File: src/rtl/regfile_mp.sv
// regfile_mp: multi-port 16-bit register-pair file for the CPU datapath.
//
// Holds NUM_PAIRS 16-bit pairs (default 0 BC, 1 DE, 2 HL, 3 SP, 4 PC). A and F live elsewhere.
// All updates land on the same clock edge; same-pair conflicts resolve as
// write port > IDU > PC stepper, with the loser dropped entirely.
//
// Select encoding for rsel_a / rsel_b / wsel: {full, hi, idx[IDX_W-1:0]}.
//
// Ports:
//   clock, reset        clock; asynchronous active-high reset
//   rsel_a, rdata_a     read port A (combinational; byte reads zero-extended)
//   rsel_b, rdata_b     read port B, same rules
//   we, wsel, wdata     byte/word write port (byte writes use wdata[7:0])
//   idu_en/idx/dec      increment/decrement unit, pair[idu_idx] +/- 1
//   pc_change, pc_inc   PC stepper on pair PC_IDX
//   pc_out, sp_out      stored PC and SP (never bypassed)
//   oob_err             sticky flag: an enabled access used idx >= NUM_PAIRS
//
// Configuration macro: REGFILE_BYPASS_EN -- when defined, read ports forward the write port's
// result in the same cycle (IDU/PC results are never forwarded).

module regfile_mp #(
  parameter int unsigned NUM_PAIRS = 5,
  parameter int unsigned PC_IDX    = 4,
  parameter int unsigned SP_IDX    = 3,
  parameter logic [15:0] RESET_PC  = 16'h0000,
  parameter logic [15:0] RESET_SP  = 16'h0000,
  parameter int unsigned IDX_W     = 3
) (
  input  logic             clock,
  input  logic             reset,
  input  logic [IDX_W+1:0] rsel_a,
  input  logic [IDX_W+1:0] rsel_b,
  output logic [15:0]      rdata_a,
  output logic [15:0]      rdata_b,
  input  logic             we,
  input  logic [IDX_W+1:0] wsel,
  input  logic [15:0]      wdata,
  input  logic             idu_en,
  input  logic [IDX_W-1:0] idu_idx,
  input  logic             idu_dec,
  input  logic             pc_change,
  input  logic             pc_inc,
  output logic [15:0]      pc_out,
  output logic [15:0]      sp_out,
  output logic             oob_err
);

  typedef logic [NUM_PAIRS-1:0][15:0] file_t;

  function automatic file_t reset_file();
    file_t f;
    for (int i = 0; i < int'(NUM_PAIRS); i++) begin
      if (i == int'(PC_IDX)) begin
        f[i] = RESET_PC;
      end else if (i == int'(SP_IDX)) begin
        f[i] = RESET_SP;
      end else begin
        f[i] = 16'h0000;
      end
    end
    return f;
  endfunction

  // Out-of-range idx reads back as zero.
  function automatic logic [15:0] read_port(input file_t f, input logic [IDX_W+1:0] sel);
    logic [15:0] r;
    r = 16'h0000;
    for (int i = 0; i < int'(NUM_PAIRS); i++) begin
      if (sel[IDX_W-1:0] == IDX_W'(i)) begin
        if (sel[IDX_W+1]) begin
          r = f[i];
        end else if (sel[IDX_W]) begin
          r = {8'h00, f[i][15:8]};
        end else begin
          r = {8'h00, f[i][7:0]};
        end
      end
    end
    return r;
  endfunction

  file_t pairs_q, pairs_d;
  file_t wr_view;  // registered state with only the write port applied
  file_t rd_view;
  logic  oob_q, oob_d;

  logic oob_ra, oob_rb, oob_w, oob_idu;

  assign oob_ra  = 32'(rsel_a[IDX_W-1:0]) >= NUM_PAIRS;
  assign oob_rb  = 32'(rsel_b[IDX_W-1:0]) >= NUM_PAIRS;
  assign oob_w   = 32'(wsel[IDX_W-1:0]) >= NUM_PAIRS;
  assign oob_idu = 32'(idu_idx) >= NUM_PAIRS;

  always_comb begin
    wr_view = pairs_q;
    pairs_d = pairs_q;
    for (int i = 0; i < int'(NUM_PAIRS); i++) begin
      if (we && (wsel[IDX_W-1:0] == IDX_W'(i))) begin
        if (wsel[IDX_W+1]) begin
          wr_view[i] = wdata;
        end else if (wsel[IDX_W]) begin
          wr_view[i] = {wdata[7:0], pairs_q[i][7:0]};
        end else begin
          wr_view[i] = {pairs_q[i][15:8], wdata[7:0]};
        end
        pairs_d[i] = wr_view[i];
      end else if (idu_en && (idu_idx == IDX_W'(i))) begin
        pairs_d[i] = idu_dec ? pairs_q[i] - 16'd1 : pairs_q[i] + 16'd1;
      end else if (pc_change && (i == int'(PC_IDX))) begin
        pairs_d[i] = pc_inc ? pairs_q[i] + 16'd1 : pairs_q[i] - 16'd1;
      end
    end
  end

  always_comb begin
`ifdef REGFILE_BYPASS_EN
    rd_view = wr_view;
`else
    rd_view = pairs_q;
`endif
  end

  assign oob_d = oob_q | oob_ra | oob_rb | (we & oob_w) | (idu_en & oob_idu);

  always_ff @(posedge clock or posedge reset) begin
    if (reset) begin
      pairs_q <= reset_file();
      oob_q   <= 1'b0;
    end else begin
      pairs_q <= pairs_d;
      oob_q   <= oob_d;
    end
  end

  assign rdata_a = read_port(rd_view, rsel_a);
  assign rdata_b = read_port(rd_view, rsel_b);
  assign pc_out  = pairs_q[PC_IDX];
  assign sp_out  = pairs_q[SP_IDX];
  assign oob_err = oob_q;

endmodule

File: config.mk
export PLATFORM = asap7
export DESIGN_NAME = regfile_mp
export DESIGN_NICKNAME = d
export VERILOG_FILES = /design/src/rtl/regfile_mp.sv
export SDC_FILE = /design/constraint.sdc
export NUM_CORES = 1
export LEC_CHECK = 0
export BUFFER_PORTS_ARGS = -buffer_cell BUFx2_ASAP7_75t_R
export CAP_MARGIN = 20
export CORE_MARGIN = 1.5
export CORE_UTILIZATION = 60
export CORNER = WC
export DETAILED_ROUTE_END_ITERATION = 10
export PLACE_DENSITY_LB_ADDON = 0.3
export SLEW_MARGIN = 10
export SYNTH_ARGS = -nofsm -noshare
export SYNTH_HDL_FRONTEND = slang
export SYNTH_SLANG_ARGS = --single-unit
export TNS_END_PERCENT = 30
File: constraint.sdc
# times in ps, capacitances in fF
create_clock -name clock -period 612 [get_ports clock]
set_input_delay 30.6 -clock clock [delete_from_list [all_inputs] [get_ports clock]]
set_output_delay 30.6 -clock clock [all_outputs]
set_load 1 [all_outputs]
# ---- Yosys cells after proc, flatten, opt, wreduce, memory -nomap -nowiden
# Cells that the tools add are included.
dict set report word_totals {
  regBits 81
  in_bits 41
  output_inout_bits 65
  word_cells 135
}
dict set report classes {
  n_addsub 10
  magnitude_cmp 4
  eq_ne 26
  n_mux 49
  bitwise_logic 6
  n_reduce_logical 29
}
# cell n
set op_table {}
lappend op_table {{$mux W16} 39}
lappend op_table {{$add A16 B1 Y16 const B} 5}
lappend op_table {{$mux W8} 10}
lappend op_table {{$sub A16 B1 Y16 const B} 5}
lappend op_table {{$ne A3 B3 Y1 const B} 10}
lappend op_table {{$eq A3 B2 Y1 const B} 8}
lappend op_table {{$reduce_and A2 Y1} 10}
lappend op_table {{$eq A3 B1 Y1 const B} 4}
lappend op_table {{$eq A3 B3 Y1 const B} 4}
lappend op_table {{$ge A3 B3 Y1 const B} 4}
lappend op_table {{$logic_not A3 Y1} 4}
lappend op_table {{$logic_and A1 B1 Y1} 10}
lappend op_table {{$reduce_bool A2 Y1} 4}
lappend op_table {{$or A1 B1 Y1} 4}
lappend op_table {{$reduce_bool A3 Y1} 1}
lappend op_table {{$and A1 B1 Y1} 2}

# ---- Logic depth before layout (Yosys ltp)
# Gate-level depths: netlist of the first run.
dict set report logic_depth {
  ltp_word 7
  ltp_mapped 10
  depth_no_buf 9
}

# ---- Worst setup path after synthesis of the first run
# OpenSTA, ideal clock, no wires.
dict set report synth_path {
  kind {flip-flop to flip-flop}
  start {reg pairs_q (netlist bit sp_out[0])}
  end {reg pairs_q (netlist bit sp_out[10])}
  setup_time_ps 35.4
  t_arrival_ps 544.1
  required_ps 576.6
  setup_slack_ps 32.5
  path_stages_with_launch 10
  path_buffers 0
  path_cell_list {DFFASRHQNx1 > INVx1 > FAx1 > OR5x1 > OR5x1 > AO21x1 > XNOR2x2 > AND3x1 > AO21x1 > AO22x1}
}
dict set report synth_via {
  elab_chain_len 4
  elab_cells_between_ends 5
  classes_between {add/sub: 2; mux: 3}
}
# element line_no
set synth_rtl {}
lappend synth_rtl {{start: declaration} 83} ;# file_t pairs_q, pairs_d;
lappend synth_rtl {{start signal: assignment} 128} ;# pairs_q <= reset_file();
lappend synth_rtl {{start signal: assignment} 131} ;# pairs_q <= pairs_d;
lappend synth_rtl {{$add A16 B1 Y16 / $sub A16 B1 Y16 (equally long branches)} 109} ;# pairs_d[i] = idu_dec ? pairs_q[i] - 16'd1 : pairs_q[i] + 16'd1;
lappend synth_rtl {{$mux W16 *} 109}
lappend synth_rtl {{$mux W16 *} 108} ;# end else if (idu_en && (idu_idx == IDX_W'(i))) begin
lappend synth_rtl {{$mux W16 *} 99} ;# if (we && (wsel[IDX_W-1:0] == IDX_W'(i))) begin
# Every way passes the cells marked *; elsewhere a longest branch is shown, timed or not. The select of a mux whose other input is x is not followed.
# A chain may end at the register's enable or synchronous reset.

# ---- Worst setup path after layout of the first run
# Ends and elaborated chain as after synthesis.

==> results.cfg, run 1 <==
[setup_path]
end_kind = register
worstPathMaxFanout = 5
cp_top_family = simple AND/OR/NAND/NOR gates
critPathSlowestCell = DFFASRHQNx1
cp_cell_sequence = INVx1 > FAx1 > OR5x1 > OR5x1 > AO21x1 > XNOR2x2 > AND3x1 > AO21x1 > AO22x1
startpoint_type = register
cp.required_ps = 684
slowest_delay_ps = 100
arrival_ps = 647
criticalPathCategory = reg -> reg
path_buf_inv = 1

[synth]
synthTopCellsByArea = DFFASRHQNx1 22%, BUFx2 7.3%, AO21x1 7.1%
synth_largest_area_cell = DFFASRHQNx1
ys_ff_latch = 81
syn-cell-area_um2 = 141
ys_types = 48
yosys_warnings = 1
ys_seq_area_share_pct = 21.7
syn_area_per_cell_um2 = 0.116
synthCells = 1213
synthArstFlopShare_pct = 100
netlist.area_leader.share_pct = 21.7
synthFlopType = DFFASRHQNx1

[cells_and_area]
syn_to_final_growth_pct = 6.79
nNetsFinal = 1366
drive_gt1_share_pct = 28.5
fillers = 1276
insertedDiodeCount = 0

[sta]
fin_crit_sh_pct = 93.9
timing.setup.tns_ps = 0
drv_slew = 0
rsz0062_at_grt = false
finalCriticalPeriod_ps = 575
slew_headroom_pct = 23.0
setup_violations = 0
fmax_ghz = 1.74
setup_ws_ps = 37.2
finClkSkew_ps = 9.70
worstMarginPinSlew_ps = 246
hold_viol = 0

[floorplanning]
row_count = 56
ios = 106
fp.dieH_um = 18.3
dieArea_um2 = 337
coreArea_um2 = 231
initial_core_util_pct = 61.2
fp.dieW_um = 18.3

[pwr]
leakage_nw = 1570
power_switching_share_pct = 45.9
intPower_mw = 0.418
peakVddDrop_uv = 1880
power_frac_seq_pct = 34.4
comb_power_share_pct = 54.6
power.density_nw_per_um2 = 5140
net-switching-power_mw = 0.356
clock_power_share_pct = 11.0

[drt]
via_count = 13300
m4_length_um = 806
wl_per_cell_um = 2.96
top_layer_used = M6
wl_m3_mm = 2.02
drt_iter0_markers = 464
wirelength_mm = 4.26
drc = 0
ant_nets = 0
post_drt_via_cell_ratio = 9.26
m2Wirelength_mm = 1.31
firstDrtPassIters = 4

[clocking]
ctsHtreeMaxLevel = 3
ctsResizeCount = 0
clock_latency_ps = 104
cts_root_buffer = BUFx4
cts_buffers = 9
path_clk_slew_ps = 40
cts_tree = built
cts_buffer_depth = 2
clock-sinks = 81

[min_path]
hold_path.class = in -> reg

[outcome]
outcome = completed

[global_routing]
grt_pass1_wl_mm = 6.22
grt_overflow = 0
grt_start_max_net_pins = 45
first_global_vias = 10800
grt.total_usage_pct = 14.5

[place]
portBuffers = 105
pre_cts_slack_ps = 47.9
hpwl_mm = 3.26
place.gp.congestion = 0.667

[flow_run]
maxCapViolCount = 0
-- path summary, 6_finish.rpt --
check	startpoint	end	slack [ps]	cells past startpoint
setup / recovery	sp_out[0]	sp_out[10]	37	9
hold / removal	wdata[5]	pc_out[5]	12	3
setup reg to reg	sp_out[0]	sp_out[10]	37	9
hold reg to reg	pc_out[15]	pc_out[15]	84	1
max in group asynchronous	reset	pairs_q[47]	405	5
min in group asynchronous	reset	sp_out[12]	15	4
-- power by group through the flow --
stage | Combinational [mW] | Sequential [mW] | Clock (mW)
final | 0.424 | 0.267 | 0.0854
after global routing | 0.437 | 0.270 | 0.0897
after CTS | 0.417 | 0.263 | 0.0851
after detailed placement | 0.415 | 0.267 | 0
after global placement | 0.412 | 0.266 | 0
after floorplan | 0.399 | 0.213 | 0
-- through the flow --
| stage | cell area [um2] | util [%] | instances | total power [mW] | hold slack, ps |
|---|---|---|---|---|---|
| 6_report | 151 | 65.3 | 1438 | 0.776 | 11.6 |
| 5_1_grt | 151 | 65.3 | 1438 | 0.796 | 5.22 |
| 4_1_cts | 151 | 65.2 | 1436 | 0.766 | 1.32 |
| 3_5_place_dp | 148 | 64.2 | 1413 | 0.682 | 81.5 |
| 3_3_place_gp | 148 | 64.2 | 1413 | 0.678 | 81.4 |
| 2_1_floorplan | 145 | - | 1293 | 0.612 | 41.2 |
-- cells in the mapped netlist, types with 3 or more instances --
cell	n
AOI21x1	31
INVx2	3
AND4x1	44
OAI21x1	30
BUFx2	142
AO32x1	30
AND2x2	52
OR5x1	25
OAI22x1	48
DFFASRHQNx1	81
AO221x1	38
AOI22x1	19
OR4x1	29
NOR2x1	37
AO21x1	114
FAx1	4
XOR2x2	7
AND5x1	13
OR2x2	15
NAND2x1	46
OA22x2	5
OA21x2	63
BUFx6f	5
NOR3x1	8
NAND3x1	3
INVx1	115
OR3x1	56
AND3x1	61
AO22x1	35
OA211x2	13
XNOR2x2	22
-- layout by cell type, fill, tap and decap left out, drive strengths merged, types with 17 or more instances in the layout --
cell	synthesis	routed
AND4	45	45
AND3	62	62
AND2	52	52
NOR2	37	37
OAI22	48	48
OR2	17	17
BUF	150	180
OR3	57	57
AO32	30	30
AO21	115	115
DFFASRHQN	81	81
TIEHI	1	81
OR4	29	29
OAI21	30	30
XNOR2	22	22
INV	119	122
OR5	25	25
AO221	38	38
AOI22	19	19
NAND2	46	46
OA21	63	63
AO22	35	35
AOI21	31	31
-- registers in the layout, summed over array words and instances, names as in the netlist --
register  flops
pc_out       16
sp_out       16
oob_err       1
pairs_q      48
-- layout make-up --
class / instances / area [um2] / share of cell area, %
multi-input combinational: 862 / 93.8 / 62.2
timing repair buffer: 167 / 12.4 / 8.23
tap: 112 / 3.27 / 2.16
sequential: 81 / 30.7 / 20.3
clock buffer: 13 / 1.57 / 1.04
tie: 81 / 3.54 / 2.35
inverter: 119 / 5.32 / 3.53
clock inverter: 3 / 0.248 / 0.164
-- tightest hold or removal path, stage by stage --
cell    delay [ps]
BUFx2           38
AO32x1          38
AO21x1          29
-- kinds of logic after synthesis --
| logic type | after synthesis | share of synthesized area, % |
|---|---|---|
| buffers and inverters | 269 | 11.8 |
| AO/OA/AOI/OAI | 435 | 35.9 |
| other | 1 | 0.0310 |
| flip-flops | 81 | 21.7 |
| XOR/XNOR | 29 | 3.29 |
| adder cells (fa/ha/maj) | 4 | 0.578 |
| AND/OR/NAND/NOR | 394 | 26.6 |
-- layer usage --
metal / global-route usage (%) / vias up
M4: 5.50 / 154
M6: 0 / 0
M2: 33.9 / 7036
M5: 2.78 / 5
M1: - / 4599
M7: 0 / -
M3: 28.6 / 1527
-- what timing repair did --
action | in CTS | in global routing
hold buffers | 7 | 2
endpoints found under the setup margin | 0 | 0
setup buffers | 0 | 0
hold endpoints to repair | 50 | 8
(Power assumes the default switching activity.)
==> run 2: changes to the inputs <==
--- a/config.mk
+++ b/config.mk
@@ -7,7 +7,6 @@
 export LEC_CHECK = 0
 export BUFFER_PORTS_ARGS = -buffer_cell BUFx2_ASAP7_75t_R
 export CAP_MARGIN = 20
-export CORE_MARGIN = 1.5
 export CORE_UTILIZATION = 60
 export CORNER = WC
 export DETAILED_ROUTE_END_ITERATION = 10
==> run 2 against run 1 <==
  * Register-to-register slack hardly changed
  * Clock-buffer cell count is 3 lower
  * Final area is 0.57% lower
  * Sequential power hardly changed
  * Die area is 11% lower
==> results.cfg, run 2 (synthesized netlist as in run 1, its figures left out) <==
[min_path]
hold_end = pc_out[6]
hold_path.class = in -> reg
min_path_cells = 2
min-delay-start = wdata[6]

[cells_and_area]
fillers = 1299
largest_reg_flops = 48
syn_to_final_growth_pct = 6.18
drive_gt1_share_pct = 28.1
top_register = pairs_q
nNetsFinal = 1359
final_common_cell = BUFx2
multi_input_comb_area_um2 = 93.8
regArea_um2 = 30.7
most-common-layout-cells = 155 x BUFx2, 114 x AO21x1, 113 x INVx1
final_core_util_pct = 64.9
insertedDiodeCount = 0
final_cells = 1430

[floorplanning]
initial_core_util_pct = 61.2
ios = 106
fp.dieH_um = 17.3
row_count = 56
dieArea_um2 = 301
coreArea_um2 = 231
fp.dieW_um = 17.3

[clocking]
cts_buffers = 9
ctsResizeCount = 0
clock_latency_ps = 99
post-cts-setup-buffer-count = 0
cts_tree = built
ctsHtreeMaxLevel = 3
path_clk_slew_ps = 38
clock-sinks = 81
cts_buffer_depth = 2
cts_root_buffer = BUFx4

[sta]
fin_crit_sh_pct = 93.9
worstMarginPinSlew_ps = 249
finalCriticalPeriod_ps = 575
rsz0062_at_grt = false
drv_slew = 0
setup_violations = 0
hold_viol = 0
timing.setup.tns_ps = 0
whs_ps = 3.54
finClkSkew_ps = 7.43
fmax_ghz = 1.74
slew_headroom_pct = 22.3

[setup_path]
cp.required_ps = 685
startpoint_type = register
end_kind = register
rr_startpoint = sp_out[0]
worstPathMaxFanout = 5
criticalPathCategory = reg -> reg
arrival_ps = 648
reg2reg_to = sp_out[10]
reg2reg_depth = 9
rrSetupSlack_ps = 37

[drt]
wl_per_cell_um = 2.88
post_drt_via_cell_ratio = 9.17
wl_m3_mm = 1.94
m2Wirelength_mm = 1.24
via_count = 13100
ant_nets = 0
drt_iter0_markers = 406
wirelength_mm = 4.11
firstDrtPassIters = 4
m4_length_um = 787
drc = 0

[pwr]
peakVddDrop_uv = 2100
leakage_nw = 1560
power.density_nw_per_um2 = 5080

[flow_run]
maxCapViolCount = 0

[global_routing]
grt_start_max_net_pins = 46
grt.total_usage_pct = 16.0
grt_overflow = 0
grt_pass1_wl_mm = 6.04
first_global_vias = 10800

[place]
hpwl_mm = 3.16
portBuffers = 105
place.gp.congestion = 0.664
dp.cells = 1407

[outcome]
outcome = completed
[run 2: timing repair]
item,4_1_cts,5_1_grt
hold buffers,7,1
endpoints found under the hold margin,42,1
endpoints found under the setup margin,0,0
[run 2: area by class of cell]
type / count / area share [%]
Timing Repair Buffer: 160 / 7.93
Clock buffer: 10 / 0.748
Clock inverter: 5 / 0.243
Sequential cell: 81 / 20.5
Tap cell: 112 / 2.18
Multi-Input combinational cell: 862 / 62.5
Inverter: 119 / 3.55
Tie cell: 81 / 2.36
[run 2: per-stage QoR]
step	area (um2)	worst slack (ps)	power, mW
after floorplan	145	32.5	0.612
after global placement	148	52.5	0.676
after detailed placement	148	46.9	0.680
after CTS	150	43.8	0.752
after global routing	150	28.8	0.783
final	150	37.1	0.762
[run 2: worst max-delay path by stage]
stage | from | to | cells past startpoint
floorplan | sp_out[0] | sp_out[10] | 9
global placement | sp_out[0] | sp_out[10] | 9
detailed placement | sp_out[0] | sp_out[10] | 9
CTS | sp_out[0] | sp_out[10] | 9
global route | sp_out[0] | sp_out[10] | 9
finish | sp_out[0] | sp_out[10] | 9
[run 2: where the power goes]
group / internal [mW] / total, mW / leakage (nW) / switching, mW
Combinational: 0.202 / 0.422 / 1330 / 0.219
Sequential: 0.177 / 0.266 / 204 / 0.0893
Clock: 0.0288 / 0.0737 / 24.4 / 0.0450
Total: 0.408 / 0.762 / 1560 / 0.353
[run 2: layer usage]
layer / part of all wire (%) / global-route usage (%) / vias up
M7: 0.19 / 0.283 / -
M6: 0.19 / 0.187 / 4
M5: 3.1 / 3.46 / 10
M4: 19 / 4.79 / 134
M3: 47 / 31.2 / 1497
M2: 30 / 38.5 / 6879
M1: - / - / 4584
[run 2: critical path, cell delays in order, from the launching register on]
cell and delay [ps]:
DFFASRHQNx1 100, INVx1 49, FAx1 56, OR5x1 86
OR5x1 74, AO21x1 39, XNOR2x2 48, AND3x1 38
AO21x1 24, AO22x1 34
